`src/rtl/mem_defs.sv`:
```
// Shared definitions for the memory stage: FSM states, access kinds and control-word bit map.
package mem_defs;

    localparam int CTRL_W = 33;

    // Positions of the memory-op fields inside the 33-bit control word
    localparam int CTRL_MEM_READ_B  = 0;
    localparam int CTRL_MEM_READ_W  = 1;
    localparam int CTRL_MEM_WRITE_B = 2;
    localparam int CTRL_MEM_WRITE_W = 3;

    typedef enum logic [1:0] {
        IDLE   = 2'd0,
        ACC_LO = 2'd1,
        ACC_HI = 2'd2
    } state_t;

    typedef enum logic [2:0] {
        NONE = 3'd0,
        RB   = 3'd1,
        RW   = 3'd2,
        WB   = 3'd3,
        WW   = 3'd4
    } acc_t;

    // Write beats read, word beats byte
    function automatic acc_t acc_kind(input logic rb, input logic rw,
                                      input logic wb, input logic ww);
        acc_t k;
        if (ww)      k = WW;
        else if (wb) k = WB;
        else if (rw) k = RW;
        else if (rb) k = RB;
        else         k = NONE;
        return k;
    endfunction

    function automatic logic acc_is_word(input acc_t k);
        return (k == RW) || (k == WW);
    endfunction

    function automatic logic acc_is_write(input acc_t k);
        return (k == WB) || (k == WW);
    endfunction

endpackage

```
`src/rtl/mem_stage_ctrl_decode.sv`:
```
// Extracts the memory-op fields from the registered control word of the ALU stage.
module ctrl_decode
    import mem_defs::*;
(
    input  logic [CTRL_W-1:0] i_ctrl,
    output logic              o_mem_read_b,
    output logic              o_mem_read_w,
    output logic              o_mem_write_b,
    output logic              o_mem_write_w
);

    assign o_mem_read_b  = i_ctrl[CTRL_MEM_READ_B];
    assign o_mem_read_w  = i_ctrl[CTRL_MEM_READ_W];
    assign o_mem_write_b = i_ctrl[CTRL_MEM_WRITE_B];
    assign o_mem_write_w = i_ctrl[CTRL_MEM_WRITE_W];

endmodule

```
`src/rtl/mem_stage.sv`:
```
// Memory pipeline stage: byte/word loads and stores over an 8-bit req/ack bus.
// Optional misaligned-word fault when MEM_STAGE_ALIGN_CHECK_EN is defined.
module mem_stage
    import mem_defs::*;
#(
    parameter int ADDR_W = 16
) (
    input  logic              clk,
    input  logic              rst_n,
    input  logic              in_valid,
    output logic              in_ready,
    input  logic [CTRL_W-1:0] control_signals_in,
    input  logic [ADDR_W-1:0] addr_in,
    input  logic [15:0]       wdata_in,
    input  logic [15:0]       pc_in,
    input  logic [15:0]       imm_in,
    output logic              bus_req,
    output logic              bus_we,
    output logic [ADDR_W-1:0] bus_addr,
    output logic [7:0]        bus_wdata,
    input  logic [7:0]        bus_rdata,
    input  logic              bus_ack,
    output logic              out_valid,
    output logic [15:0]       rdata_out,
    output logic [CTRL_W-1:0] control_signals_out,
    output logic [15:0]       pc_out,
    output logic [15:0]       imm_out,
    output logic              fault_out,
    output logic [1:0]        dbg_state
);

    state_t              r_state;
    state_t              w_state_nxt;
    acc_t                r_kind;
    acc_t                w_kind;
    logic                w_rb;
    logic                w_rw;
    logic                w_wb;
    logic                w_ww;
    logic                w_accept;
    logic                w_misalign;
    logic                w_start_bus;
    logic [7:0]          r_wdata_hi;
    logic                r_bus_req;
    logic                r_bus_we;
    logic [ADDR_W-1:0]   r_bus_addr;
    logic [7:0]          r_bus_wdata;
    logic                r_out_valid;
    logic [15:0]         r_rdata;
    logic [CTRL_W-1:0]   r_ctrl;
    logic [15:0]         r_pc;
    logic [15:0]         r_imm;
    logic                r_fault;

    ctrl_decode u_ctrl_decode (
        .i_ctrl        (control_signals_in),
        .o_mem_read_b  (w_rb),
        .o_mem_read_w  (w_rw),
        .o_mem_write_b (w_wb),
        .o_mem_write_w (w_ww)
    );

    assign w_kind   = acc_kind(w_rb, w_rw, w_wb, w_ww);
    assign w_accept = in_valid && (r_state == IDLE);

`ifdef MEM_STAGE_ALIGN_CHECK_EN
    assign w_misalign = acc_is_word(w_kind) && addr_in[0];
`else
    assign w_misalign = 1'b0;
`endif

    assign w_start_bus = w_accept && (w_kind != NONE) && !w_misalign;

    always_comb begin
        w_state_nxt = r_state;
        case (r_state)
            IDLE: begin
                if (w_start_bus)
                    w_state_nxt = ACC_LO;
            end
            ACC_LO: begin
                if (bus_ack)
                    w_state_nxt = acc_is_word(r_kind) ? ACC_HI : IDLE;
            end
            ACC_HI: begin
                if (bus_ack)
                    w_state_nxt = IDLE;
            end
            default: w_state_nxt = IDLE;
        endcase
    end

    always_ff @(posedge clk or negedge rst_n) begin
        if (!rst_n)
            r_state <= IDLE;
        else
            r_state <= w_state_nxt;
    end

    always_ff @(posedge clk or negedge rst_n) begin
        if (!rst_n) begin
            r_kind      <= NONE;
            r_wdata_hi  <= '0;
            r_bus_req   <= 1'b0;
            r_bus_we    <= 1'b0;
            r_bus_addr  <= '0;
            r_bus_wdata <= '0;
            r_out_valid <= 1'b0;
            r_rdata     <= '0;
            r_ctrl      <= '0;
            r_pc        <= '0;
            r_imm       <= '0;
            r_fault     <= 1'b0;
        end else begin
            r_out_valid <= 1'b0;
            r_fault     <= 1'b0;
            case (r_state)
                IDLE: begin
                    if (w_accept) begin
                        r_ctrl  <= control_signals_in;
                        r_pc    <= pc_in;
                        r_imm   <= imm_in;
                        r_rdata <= '0;
                        r_kind  <= w_kind;
                        if (w_start_bus) begin
                            r_bus_req   <= 1'b1;
                            r_bus_we    <= acc_is_write(w_kind);
                            r_bus_addr  <= addr_in;
                            r_bus_wdata <= wdata_in[7:0];
                            r_wdata_hi  <= wdata_in[15:8];
                        end else begin
                            r_out_valid <= 1'b1;
                            r_fault     <= w_misalign;
                        end
                    end
                end
                ACC_LO: begin
                    if (bus_ack) begin
                        if (!acc_is_write(r_kind))
                            r_rdata[7:0] <= bus_rdata;
                        if (acc_is_word(r_kind)) begin
                            // Natural ADDR_W-bit overflow gives the wrap to zero
                            r_bus_addr  <= r_bus_addr + {{(ADDR_W-1){1'b0}}, 1'b1};
                            r_bus_wdata <= r_wdata_hi;
                        end else begin
                            r_bus_req   <= 1'b0;
                            r_bus_we    <= 1'b0;
                            r_out_valid <= 1'b1;
                        end
                    end
                end
                ACC_HI: begin
                    if (bus_ack) begin
                        if (!acc_is_write(r_kind))
                            r_rdata[15:8] <= bus_rdata;
                        r_bus_req   <= 1'b0;
                        r_bus_we    <= 1'b0;
                        r_out_valid <= 1'b1;
                    end
                end
                default: begin
                    r_bus_req <= 1'b0;
                    r_bus_we  <= 1'b0;
                end
            endcase
        end
    end

    assign in_ready            = (r_state == IDLE);
    assign dbg_state           = r_state;
    assign bus_req             = r_bus_req;
    assign bus_we              = r_bus_we;
    assign bus_addr            = r_bus_addr;
    assign bus_wdata           = r_bus_wdata;
    assign out_valid           = r_out_valid;
    assign rdata_out           = r_rdata;
    assign control_signals_out = r_ctrl;
    assign pc_out              = r_pc;
    assign imm_out             = r_imm;
    assign fault_out           = r_fault;

endmodule

```
`config.mk`:
```
export PLATFORM = asap7
export DESIGN_NAME = mem_stage
export DESIGN_NICKNAME = d
export VERILOG_FILES = /design/src/rtl/mem_defs.sv /design/src/rtl/mem_stage_ctrl_decode.sv /design/src/rtl/mem_stage.sv
export SDC_FILE = /design/constraint.sdc
export NUM_CORES = 1
export LEC_CHECK = 0
export ABC_AREA = 1
export ABC_CLOCK_PERIOD_IN_PS = 280
export BUFFER_PORTS_ARGS = -buffer_cell BUFx2_ASAP7_75t_R
export CELL_PAD_IN_SITES_DETAIL_PLACEMENT = 1
export CELL_PAD_IN_SITES_GLOBAL_PLACEMENT = 2
export CORE_MARGIN = 1
export CORE_UTILIZATION = 30
export CORNER = TC
export CTS_CLUSTER_DIAMETER = 8
export DETAILED_ROUTE_END_ITERATION = 12
export MAX_ROUTING_LAYER = M5
export PLACE_DENSITY_LB_ADDON = 0.1
export SYNTH_ARGS = -nofsm -noshare
export SYNTH_HDL_FRONTEND = slang
export SYNTH_SLANG_ARGS = --single-unit
```
`constraint.sdc`:
```
# times in ps, capacitances in fF
create_clock -name clk -period 280 [get_ports clk]
set_clock_uncertainty 5 [all_clocks]
set_input_delay 56 -clock clk [delete_from_list [all_inputs] [get_ports clk]]
set_output_delay 56 -clock clk [all_outputs]
set_load 5 [all_outputs]
```
# Word-level counts from Yosys, hierarchy flattened
# Cells that the tools add are included.
word_totals:
  regBits: 121
  latchBits: 0
  ramBits: 0
  rom_bits: 0
  in_bits: 109
  elab_cells: 84
  n_memories: 0
classes:
  addsub: 1
  multipliers: 0
  div_mod_pow: 0
  magnitude_cmp: 0
  n_eq_ne: 15
  n_shift: 0
  muxes: 39
  bitwise_logic: 0
  n_reduce_logical: 16
op_table:
  columns: ["op", "n"]
  rows:
  - ["2-to-1 mux 16 bit", 5]
  - ["2-to-1 mux 8 bit", 6]
  - ["case mux 8 bit (2 select lines)", 3]
  - ["case mux 16 bit (2 select lines)", 1]
  - ["adder 16 x 1 -> 16 bit, second input constant", 1]
  - ["2-to-1 mux 1 bit", 13]
  - ["2-to-1 mux 2 bit", 6]
  - ["inequality test 2 bit, second input constant", 6]
  - ["AND reduction 5 bit", 2]
  - ["== test 3 x 2 -> 1 bit, second input constant", 3]
  - ["case mux 1 bit (3 select lines)", 3]
  - ["AND reduction 4 bit", 2]
  - ["== test 3 bit, second input constant", 2]
  - ["case mux 2 bit (3 select lines)", 1]
  - ["AND reduction 3 bit", 2]
  - ["inequality test 2 x 1 -> 1 bit, second input constant", 2]
  - ["nonzero test 2 bit", 2]
  - ["logical OR 1 bit", 3]
  - ["2-to-1 mux 3 bit", 1]
  - ["nonzero test 3 bit", 1]
  - ["== test 2 x 1 -> 1 bit, second input constant", 1]
  - ["== test 2 bit, second input constant", 1]
  - ["logical AND 1 bit", 2]
  - ["zero test 2 bit", 1]
  - ["AND reduction 2 bit", 1]

# Depth between registers and ports, before layout
# Gate-level depths: netlist (run 1).
logic_depth:
  word_depth: 9
  mapped_depth: 8
  ltp_nobuf: 7

# By module
# From an unflattened synthesis (run 1), not the netlist that was laid out.
unflattened:
  cells_unflattened: 692
  hier_area_um2: 94.872
by_module_without_submodules:
  columns: ["module", "instances", "cells_each", "area_each_um2"]
  rows:
  - ["mem_stage", 1, 688, 94.580]
  - ["ctrl_decode", 1, 4, 0.292]

# Least setup slack after synthesis (run 1)
# No wires, ideal clock.
synth_timing:
  path_kind: "register to register"
  start: "reg r_state[1], in the netlist dbg_state[1]"
  end: "reg r_bus_wdata[0], in the netlist bus_wdata[0]"
  setup_ps: 26.4
  t_arrival_ps: 270.5
  required_time_ps: 248.6
  path_slack_ps: -22.0
  stages_incl_launch_ff: 9
  path_buffers: 1
  period_less_slack_ps: 302.0
  cell_sequence: "DFFASRHQNx1 -> INVx2 -> NOR2x1 -> AOI22x1 -> NOR2x2 -> NAND2x2 -> BUFx3 -> NAND2x1 -> OAI21x1"
synth_via:
  elab_chain_cells: 5
synth_lines:
  columns: ["element", "line", "text"]
  rows:
  - ["start, declared", "mem_stage.sv:32", "state_t r_state;"]
  - ["start signal, assigned", "mem_stage.sv:97", "r_state <= w_state_nxt;"]
  - ["zero test 2 bit", "mem_stage.sv:64, mem_stage.sv:117", null]
  - ["logical AND 1 bit", "mem_stage.sv:64", "assign w_accept = in_valid && (r_state == IDLE);"]
  - ["logical AND 1 bit", "mem_stage.sv:72", "assign w_start_bus = w_accept && (w_kind != NONE) && !w_misalign;"]
  - ["inequality test 2 x 1 -> 1 bit (no source line)", null, null]
  - ["AND reduction 5 bit (no source line)", null, null]
  - ["end signal, assigned", "mem_stage.sv:129", "r_bus_wdata <= wdata_in[7:0];"]
  - ["end signal, assigned", "mem_stage.sv:144", "r_bus_wdata <= r_wdata_hi;"]
  - ["end, declared", "mem_stage.sv:47", "logic [7:0] r_bus_wdata;"]
# Parallel ways exist; a longest one is shown, timed or not.
# A chain may end at the register's enable or synchronous reset.

# Final worst setup path (run 1)
layout_timing:
  start: "reg r_state[0], in the netlist dbg_state[0]"
  end: "out in_ready"
layout_via:
  elab_chain_cells: 1
layout_lines:
  columns: ["element", "line", "text"]
  rows:
  - ["zero test 2 bit", "mem_stage.sv:169", "assign in_ready = (r_state == IDLE);"]
  - ["end, declared", "mem_stage.sv:11", "output logic in_ready,"]
# Every way passes these cells.

==> out/qor.csv, run 1 <==
metric,value,unit
powerDensity,26000,nW/µm²
critPathTopFamily,flip-flops,
clk_latency,83,ps
wl,2.41,mm
path_clk_slew,13,ps
viasPerCell,5.54,
crit_buf_inv,2,
grt_pass1_wl,3.65,mm
finalHoldViolCount,0,
cts_tree,done,
core.rowCount,65,
grt_usage,9.69,%
timing.hold.ws,4.22,ps
cp-start-kind,flop,
post-place-cells,1150,
drive_gt1_share,41.4,%
grt-ovfl-total,0,
slew_viol_final,0,
path_class,flop to primary output,
crit_path_max_fanout,4,
cp.required,219,ps
design.core.area,310,µm²
hold_depth,4,
syn-cell-area,93.8,µm²
htreeDepth,4,
ys_types,29,
finalWorstSetupSlack,-7.17,ps
io-pin-count,221,
slowest_delay,72,ps
rsz0062_at_grt,true,
critPathCaptureType,primary output,
fp.dieW,19.7,µm
grt_max_degree,131,
antenna_cells,0,
syn_to_final_growth,49.9,%
critical_path_arrival,226,ps
maxCapViolations,0,
numCtsBuffers,17,
r2r_start,dbg_state[0]$_DFFE_PN0P_,
place_ws,-13.9,ps
drtPass1Iterations,4,
die_h,19.7,µm
clock.fmax,3480,MHz
drc,0,
io_buffers,219,
hpwl,1.76,mm
antenna_left,0,
drtIter0Drc,109,
power,3650,µW
worstMarginPinSlew,147,ps
cellLeakagePower,0.101,µW
slew_headroom,54.1,%
clockRootBuffer,BUFx4,
start_util,30.3,%
ys_seq_area_share,48.5,%
ys.warnings.count,1,
vias,7446,
nets,1311,
r2r_slack,-3,ps
ys_ff_latch,120,
status,"finished, violations left",
wire_per_inst,1.79,µm
syn_inst,684,
cts.path.max_buffers,2,
avgSynthCellArea,0.137,µm²
path_cells,BUFx3 -> AND2x4 -> BUFx6f,
min-delay-start,wdata_in[7],
cts_sinks,120,
tns,-24.2,ps
grt_pass1_vias,7257,
rr_worst_depth,5,
instances_no_fill,1345,
setup-violations-final,14,
gp_congestion,0.595,
min_to,bus_wdata[7]$_DFFE_PN0P_,
die_area,387,µm²
worst_hold_path_type,input pin to flop,
fill_cells,2160,
vdd_drop_max,5.49,mV
fin_crit_sh,103,%
slowest_stage,DFFASRHQNx1,
timing.rr.end,control_signals_out[21]$_DFFE_PN0P_,
fin_crit,287,ps
violations,setup timing,
## per-stage QoR
| step | cell area, µm² | util (%) |
|---|---|---|
| after global routing | 141 | 45.4 |
| after global placement | 120 | 38.7 |
| after floorplan | 99.4 | - |
| final | 141 | 45.4 |
| after detailed placement | 120 | 38.7 |
| after CTS | 133 | 43.0 |
## Yosys cell counts
library cell  number  area, µm²
AND3x1             2      0.175
NAND2x2            1      0.146
AND2x2            10      0.875
OAI21x1           49       5.72
NAND3x1           29       4.65
AO22x1             2      0.262
NOR3x1             2      0.321
XOR2x2             6      0.962
TIEHIx1            1     0.0437
AO21x1            96       8.40
NOR2x1           122       10.7
OA21x2             5      0.510
AO221x1            1      0.146
BUFx3              4      0.350
INVx2              1     0.0583
NOR2x2             1      0.146
AOI21x1           11       1.28
XNOR2x2            1      0.160
BUFx2             28       2.04
OR2x2              1     0.0875
TIELOx1            1     0.0437
AOI22x1            2      0.292
OR4x1              1      0.102
DFFASRHQNx1      120       45.5
OR3x1              4      0.350
BUFx6f             1      0.146
BUFx12f            1      0.262
INVx1            130       5.69
NAND2x1           51       4.46
## sequential cells by signal, indices dropped and copies added, names as in the netlist
name	count
control_signals_out	33
bus_addr	16
r_kind	2
dbg_state	2
rdata_out	16
pc_out	16
bus_we	1
bus_req	1
imm_out	16
out_valid	1
r_wdata_hi	8
bus_wdata	8
## where the power goes
group	switching, µW	internal (µW)
Clock	209	393
Combinational	1200	852
Sequential	170	831
Total	1580	2080
## worst min-delay path, stage by stage
cell     delay [ps]
BUFx2            16
NOR2x1            9
AO21x1           15
OAI21x1           9
## routing by layer
| metal | vias to the layer above | wire, µm | share of wire, % | track usage (%) |
|---|---|---|---|---|
| M6 | 0 | 0 | 0 | - |
| M1 | 3022 | - | - | - |
| M4 | 133 | 225 | 9.4 | 3.91 |
| M7 | - | 0 | 0 | - |
| M3 | 367 | 1090 | 45 | 13.8 |
| M2 | 3924 | 959 | 40 | 16.3 |
| M5 | 0 | 131 | 5.4 | 2.84 |
## cell type report
type,instances,area [µm²],area share [%]
tie,121,5.29,3.76
timing repair buffer,414,33.7,24.0
tap,130,3.79,2.70
inverter,131,5.95,4.23
multi-input combinational,397,40.8,29.0
clock buffer,29,5.41,3.85
clock inverter,3,0.233,0.166
sequential,120,45.5,32.3
## cell usage in the layout, fill, tap and decap left out
| cell | Yosys | layout |
|---|---|---|
| NOR2x1 | 122 | 120 |
| BUFx6f | 1 | 23 |
| INVx1 | 130 | 117 |
| DFFASRHQNx1 | 120 | 120 |
| AO21x1 | 96 | 96 |
| BUFx3 | 4 | 55 |
| OR2x2 | 1 | 1 |
| NAND2x2 | 1 | 16 |
| INVx3 | 0 | 3 |
| BUFx12f | 1 | 1 |
| NAND2x1 | 51 | 36 |
| INVx2 | 1 | 13 |
| OAI21x1 | 49 | 49 |
| AND3x1 | 2 | 1 |
| NOR3x1 | 2 | 2 |
| NAND3x1 | 29 | 29 |
| NOR2x2 | 1 | 3 |
| AND2x4 | 0 | 1 |
| AOI22x1 | 2 | 2 |
| AO22x1 | 2 | 2 |
| BUFx8 | 0 | 5 |
| AND2x2 | 10 | 9 |
| AO221x1 | 1 | 1 |
| AND3x2 | 0 | 1 |
| BUFx2 | 28 | 332 |
| BUFx4f | 0 | 3 |
| OR3x1 | 4 | 4 |
| OA21x2 | 5 | 5 |
| BUFx4 | 0 | 1 |
| OR4x1 | 1 | 1 |
| XOR2x2 | 6 | 6 |
| INVx4 | 0 | 1 |
| BUFx10 | 0 | 21 |
| BUFx24 | 0 | 2 |
| TIEHIx1 | 1 | 120 |
| TIELOx1 | 1 | 1 |
| XNOR2x2 | 1 | 1 |
| AOI21x1 | 11 | 11 |
## worst max path at each step
stage | startpoint | to | slack (ps) | depth (start not counted)
6_report | dbg_state[0]$_DFFE_PN0P_ | in_ready | -7 | 3
4_1_cts | dbg_state[0]$_DFFE_PN0P_ | in_ready | -10 | 3
3_5_place_dp | in_valid | bus_we$_DFFE_PN0P_ | -14 | 6
5_1_grt | dbg_state[0]$_DFFE_PN0P_ | in_ready | -20 | 3
3_3_place_gp | in_valid | bus_we$_DFFE_PN0P_ | -14 | 6
2_1_floorplan | dbg_state[1]$_DFFE_PN0P_ | bus_addr[15]$_DFFE_PN0P_ | -14 | 8
## cells by family after synthesis
group / count (synthesis) / synth area share [%]
simple gates: 224 / 23.4
xor+xnor: 7 / 1.20
flops: 120 / 48.5
other cells: 2 / 0.0932
compound gates: 166 / 17.7
buf+inv: 165 / 9.11
## repair_timing
| action | 4_1_cts | 5_1_grt |
|---|---|---|
| hold buffers | 79 | 41 |
| setup buffers | 16 | 23 |
| hold endpoints to repair | 86 | 42 |
| gates cloned | 0 | 3 |
| endpoints found under the setup margin | 19 | 59 |
| gates resized for setup | 22 | 41 |
| pin swaps | 0 | 8 |
No activity file was read; power rests on OpenSTA's default activity.
==> run 2, diff against run 1 <==
Settings changed: TNS_END_PERCENT set to 5.
==> run 2 against run 1 <==
Compared with the run above:
- die area stayed put
- the run still ends with setup timing unresolved
- worst hold slack worse by 0.35 ps
- critical path depth unchanged
- final cell count fell by 3.0%
- sequential share of layout area is 1.1 points higher
- cell area decreased by 3.3%
- total power decreased by 4.6%
- highest routed layer unchanged
- critical path type unchanged
- fmax up 2.1%
- first-iteration DRC count grew 20%
==> out/qor.csv, run 2 (same netlist as run 1, synthesis figures left out) <==
metric,value,unit,change
syn_to_final_growth,44.9,%,
powerDensity,25600,nW/µm²,-1.4%
numCtsBuffers,17,,unchanged
htreeDepth,4,,unchanged
r2r_slack,11,ps,+13 ps
antenna_cells,0,,unchanged
critPathTopFamily,flip-flops,,
io_buffers,219,,unchanged
grt_pass1_wl,3.75,mm,+2.8%
fin_crit_sh,100,%,-2.1 points
cts_tree,done,,
crit_path_max_fanout,4,,unchanged
slowest_stage,DFFASRHQNx1,,
gp_congestion,0.601,,+1.0%
viasPerCell,5.58,,+0.73%
wire_per_inst,1.83,µm,+2.6%
fin_crit,281,ps,-5.80 ps
drtIter0Drc,131,,+20%
mostFrequentLayoutCell,BUFx2,,
grt-ovfl-total,0,,unchanged
finalHoldViolCount,0,,unchanged
worst_hold_path_type,input pin to flop,,
drive_gt1_share,38.2,%,-3.2 points
layout_common_cells,"317 x BUFx2, 121 x NOR2x1, 120 x DFFASRHQNx1, 120 x TIEHIx1, 116 x INVx1",,
critical_path_arrival,220,ps,-6 ps
nets,1272,,-3.0%
cp-start-kind,flop,,
hpwl,1.79,mm,+1.9%
wl,2.39,mm,-0.54%
cts.path.max_buffers,2,,unchanged
drc,0,,unchanged
final_core_util,43.9,%,-1.5 points
slew_viol_final,0,,unchanged
path_class,flop to primary output,,
finalWorstSetupSlack,-1.36,ps,+5.80 ps
drtPass1Iterations,3,,-1
fin_area,136,µm²,-3.3%
rsz0062_at_grt,true,,
path_cells,BUFx3 -> AND2x4 -> BUFx6f,,
worstMarginPinSlew,125,ps,-21.9 ps
post-place-cells,1153,,+0.26%
antenna_left,0,,unchanged
largest_reg_flops,33,,unchanged
drt-m2-wl,974,µm,+1.6%
cellLeakagePower,0.0948,µW,-6.3%
path_clk_slew,14,ps,about the same
status,"finished, violations left",,
grt_pass1_vias,7342,,+1.2%
cts_sinks,120,,unchanged
crit_buf_inv,2,,unchanged
start_util,30.3,%,unchanged
setup-violations-final,1,,-13
clockRootBuffer,BUFx4,,
violations,setup timing,,
critPathCaptureType,primary output,,
grt_usage,9.98,%,+0.28 points
fp.dieW,19.7,µm,unchanged
slowest_delay,65,ps,-6 ps
tns,-1.36,ps,+22.8 ps
slew_headroom,61.0,%,+6.8 points
timing.hold.ws,3.87,ps,-0.345 ps
vias,7272,,-2.3%
die_area,387,µm²,unchanged
grt_max_degree,75,,-43%
wl_m3,1.08,mm,-0.46%
cp.required,219,ps,about the same
maxCapViolations,0,,unchanged
clk_latency,83,ps,about the same
clock.fmax,3550,MHz,+2.1%
design.core.area,310,µm²,unchanged
wl_m4,210,µm,-6.7%
die_h,19.7,µm,unchanged
vdd_drop_max,6.31,mV,+15%
io-pin-count,221,,unchanged
instances_no_fill,1304,,-3.0%
core.rowCount,65,,unchanged
placed_area,120,µm²,about the same
==> run 2: cell count changes in the layout (fill, tap and decap cells not counted), sizes merged <==
cell | before | now
BUF | 443 | 401
INV | 134 | 135
==> run 2: cell type report <==
type                            instances  area [µm²]
Clock buffer                           26        5.09
Tap cell                              130        3.79
Multi-Input combinational cell        397        39.9
Inverter                              131        6.04
Tie cell                              121        5.29
Fill cell                            2140         174
Clock inverter                          4       0.306
Timing Repair Buffer                  375        30.0
Sequential cell                       120        45.5
==> run 2: stage by stage <==
stage | total power, µW | setup slack, ps
floorplan | 2380 | -13.7
global placement | 2820 | 5.12
detailed placement | 2820 | 2.95
CTS | 3480 | -4.82
global route | 3630 | -14.3
finish | 3480 | -1.36
==> run 2: what timing repair did <==
| item | CTS | global route |
|---|---|---|
| setup endpoints to repair | 17 | 76 |
| endpoints found under the hold margin | 101 | 17 |
| resized for setup | 34 | 34 |
| setup buffers | 4 | 0 |
| pin swaps | 0 | 2 |
| hold buffers | 100 | 17 |
==> run 2: final timing paths <==
| kind | from | to | depth (start not counted) |
|---|---|---|---|
| setup / recovery | dbg_state[0]$_DFFE_PN0P_ | in_ready | 3 |
| hold / removal | wdata_in[1] | bus_wdata[1]$_DFFE_PN0P_ | 4 |
| setup reg to reg | dbg_state[0]$_DFFE_PN0P_ | pc_out[5]$_DFFE_PN0P_ | 6 |
| hold reg to reg | rdata_out[5]$_DFFE_PN0P_ | rdata_out[5]$_DFFE_PN0P_ | 1 |
| max in group asynchronous | rst_n | pc_out[12]$_DFFE_PN0P_ | 3 |
| min in group asynchronous | rst_n | rdata_out[3]$_DFFE_PN0P_ | 3 |
==> run 2: worst register-to-register path: cells and delay by family (launching register included) <==
family | cells | stage delay, ps
AOI/OAI and AO/OA | 1 | 25
DFF | 1 | 63
and+or+nand+nor | 2 | 74
buffers and inverters | 3 | 96
==> run 2: metal layers <==
metal	track usage, %	part of all wire (%)
M7	-	0
M6	-	0
M5	2.51	5.1
M4	3.98	8.8
M3	14.4	45
M2	16.8	41
==> run 2: report_power, final <==
part | internal [µW] | switching (µW) | total (µW)
Clock | 376 | 210 | 586
Combinational | 745 | 1140 | 1880
Sequential | 831 | 185 | 1020
==> run 3, diff against run 2 <==
Settings changed: ABC_CLOCK_PERIOD_IN_PS 280 to 260, CORE_UTILIZATION 30 to 34, GPL_TIMING_DRIVEN set to 0, PLACE_DENSITY set to 0.81, PLACE_DENSITY_LB_ADDON 0.1 to unset.
Clock period 280 ps to 260 ps, I/O delays scaled along.
==> run 3 against run 2 <==
Compared with the run above:
- the run still ends with setup timing unresolved
- via count rose by 6.9%
- sequential power up 9%
- register-to-register slack worse by 32 ps
- total power increased by 10%
- global-route usage up 1.9 points
- largest power group unchanged
==> out/qor.csv, run 3 (same netlist as run 1, synthesis figures left out) <==
metric,value,unit,change
layout_common_cells,"339 x BUFx2, 120 x NOR2x1, 120 x DFFASRHQNx1, 120 x TIEHIx1, 112 x INVx1",,
status,"finished, violations left",,
drive_gt1_share,41.8,%,+3.6 points
wl,2.57,mm,+7.6%
placed_area,120,µm²,-0.21%
antenna_cells,0,,unchanged
viasPerCell,5.74,,+3.0%
io-pin-count,221,,unchanged
die_area,346,µm²,-11%
nets,1328,,+4.4%
cts_sinks,120,,unchanged
cts.path.max_buffers,2,,unchanged
gp_congestion,0.588,,-2.3%
clock.fmax,3550,MHz,
clockRootBuffer,BUFx4,,
vias,7777,,+6.9%
drtPass1Iterations,3,,unchanged
core.rowCount,61,,-6.2%
setup-violations-final,105,,+104
grt-ovfl-total,0,,unchanged
path_cells,AND3x4 -> BUFx6f -> BUFx2 -> BUFx3 -> NOR2x1 -> AO21x1,,
fin_crit,282,ps,
cp-start-kind,flop,,
drc,0,,unchanged
clk_latency,84,ps,about the same
fin_area,141,µm²,+3.8%
antenna_left,0,,unchanged
slowest_delay,82,ps,+17 ps
power,3830,µW,+10%
largest_reg_flops,33,,unchanged
tns,-1460,ps,-1459 ps
grt_max_degree,52,,-31%
grt_pass1_wl,4.01,mm,+6.8%
mostFrequentLayoutCell,BUFx2,,
path_clk_slew,14,ps,about the same
worstMarginPinSlew,130,ps,+5.57 ps
slowest_stage,DFFASRHQNx1,,
timing.hold.ws,6.04,ps,+2.16 ps
finalHoldViolCount,0,,unchanged
critPathCaptureType,flop,,
numCtsBuffers,17,,unchanged
grt_pass1_vias,7905,,+7.7%
wire_per_inst,1.90,µm,+3.6%
maxCapViolations,0,,unchanged
slew_viol_final,0,,unchanged
finalWorstSetupSlack,-21.5,ps,-20.2 ps
powerDensity,27200,nW/µm²,+6.1%
grt_usage,11.9,%,+1.9 points
drtIter0Drc,81,,-38%
start_util,34.4,%,+4.1 points
cp.required,319,ps,+100 ps
crit_path_max_fanout,10,,+6
violations,setup timing,,
worst_hold_path_type,input pin to flop,,
path_class,flop to flop,,
hpwl,1.82,mm,+1.7%
io_buffers,219,,unchanged
design.core.area,273,µm²,-12%
die_h,18.6,µm,-5.5%
vdd_drop_max,9.42,mV,+49%
fill_cells,2025,,-5.4%
cts_tree,done,,
cellLeakagePower,0.101,µW,+6.6%
syn_to_final_growth,50.4,%,
fp.dieW,18.6,µm,-5.5%
critical_path_arrival,340,ps,+120 ps
rsz0062_at_grt,true,,
fin_crit_sh,108,%,
htreeDepth,4,,unchanged
slew_headroom,59.2,%,-1.7 points
## run 3: cell types whose count changed in the layout (fill, tap and decap cells not counted), sizes merged
cell  previous run  this run
BUF            401       453
INV            135       141
## run 3: worst paths after layout
| kind | slack [ps] | cells after the start | start | end |
|---|---|---|---|---|
| min reg2reg | 51 | 1 | rdata_out[7]$_DFFE_PN0P_ | rdata_out[7]$_DFFE_PN0P_ |
| max | -22 | 6 | dbg_state[1]$_DFFE_PN0P_ | pc_out[10]$_DFFE_PN0P_ |
| min in group asynchronous | 8 | 3 | rst_n | bus_addr[15]$_DFFE_PN0P_ |
| max in group asynchronous | 189 | 3 | rst_n | imm_out[1]$_DFFE_PN0P_ |
| min | 6 | 4 | addr_in[4] | bus_addr[4]$_DFFE_PN0P_ |
| max reg2reg | -22 | 6 | dbg_state[1]$_DFFE_PN0P_ | pc_out[10]$_DFFE_PN0P_ |
## run 3: what timing repair did
| item | 4_1_cts | 5_1_grt |
|---|---|---|
| setup endpoints to repair | 130 | 146 |
| gates cloned | 0 | 0 |
| setup buffers | 6 | 11 |
| gates resized for setup | 87 | 51 |
| endpoints found under the hold margin | 110 | 5 |
| hold buffers | 155 | 5 |
| pin swaps | 14 | 6 |
## run 3: metal layers
layer / up-vias / share of wire (%) / GRT usage [%] / routed length (µm)
M4: 123 / 10 / 4.87 / 269
M1: 3056 / - / - / -
M6: 0 / 0 / - / 0
M7: - / 0 / - / 0
M5: 0 / 5.0 / 3.15 / 128
M3: 426 / 47 / 17.9 / 1210
M2: 4172 / 37 / 19.1 / 964
## run 3: critical path: cells and delay by family (launching register included)
| kind | cells | cell delay (ps) |
|---|---|---|
| buf+inv | 3 | 90 |
| simple gates | 2 | 61 |
| flops | 1 | 82 |
| compound gates | 1 | 20 |
## run 3: final cells by class
cell class / count / area, µm² / area share [%]
flip-flops and latches: 120 / 45.5 / 32.2
multi-input cells: 397 / 40.4 / 28.6
repair buffers: 398 / 31.9 / 22.6
inverters: 131 / 6.04 / 4.28
tie cells: 121 / 5.29 / 3.75
clock buffers: 22 / 4.20 / 2.98
well taps: 122 / 3.56 / 2.52
plain buffers: 33 / 3.38 / 2.40
clock inverters: 10 / 0.802 / 0.568
## run 3: stage by stage
step,setup WS [ps],utilization [%],std cells
finish,-21.5,51.7,1354
global route,-29.2,51.7,1354
CTS,-29.2,50.8,1338
detailed placement,-57.6,43.9,1146
global placement,-56.3,43.6,1144
floorplan,-33.7,-,803
## run 3: report_power, final
part	internal (µW)	switching, µW
sequential	895	216
combinational	883	1250
clock	346	243
total	2120	1710
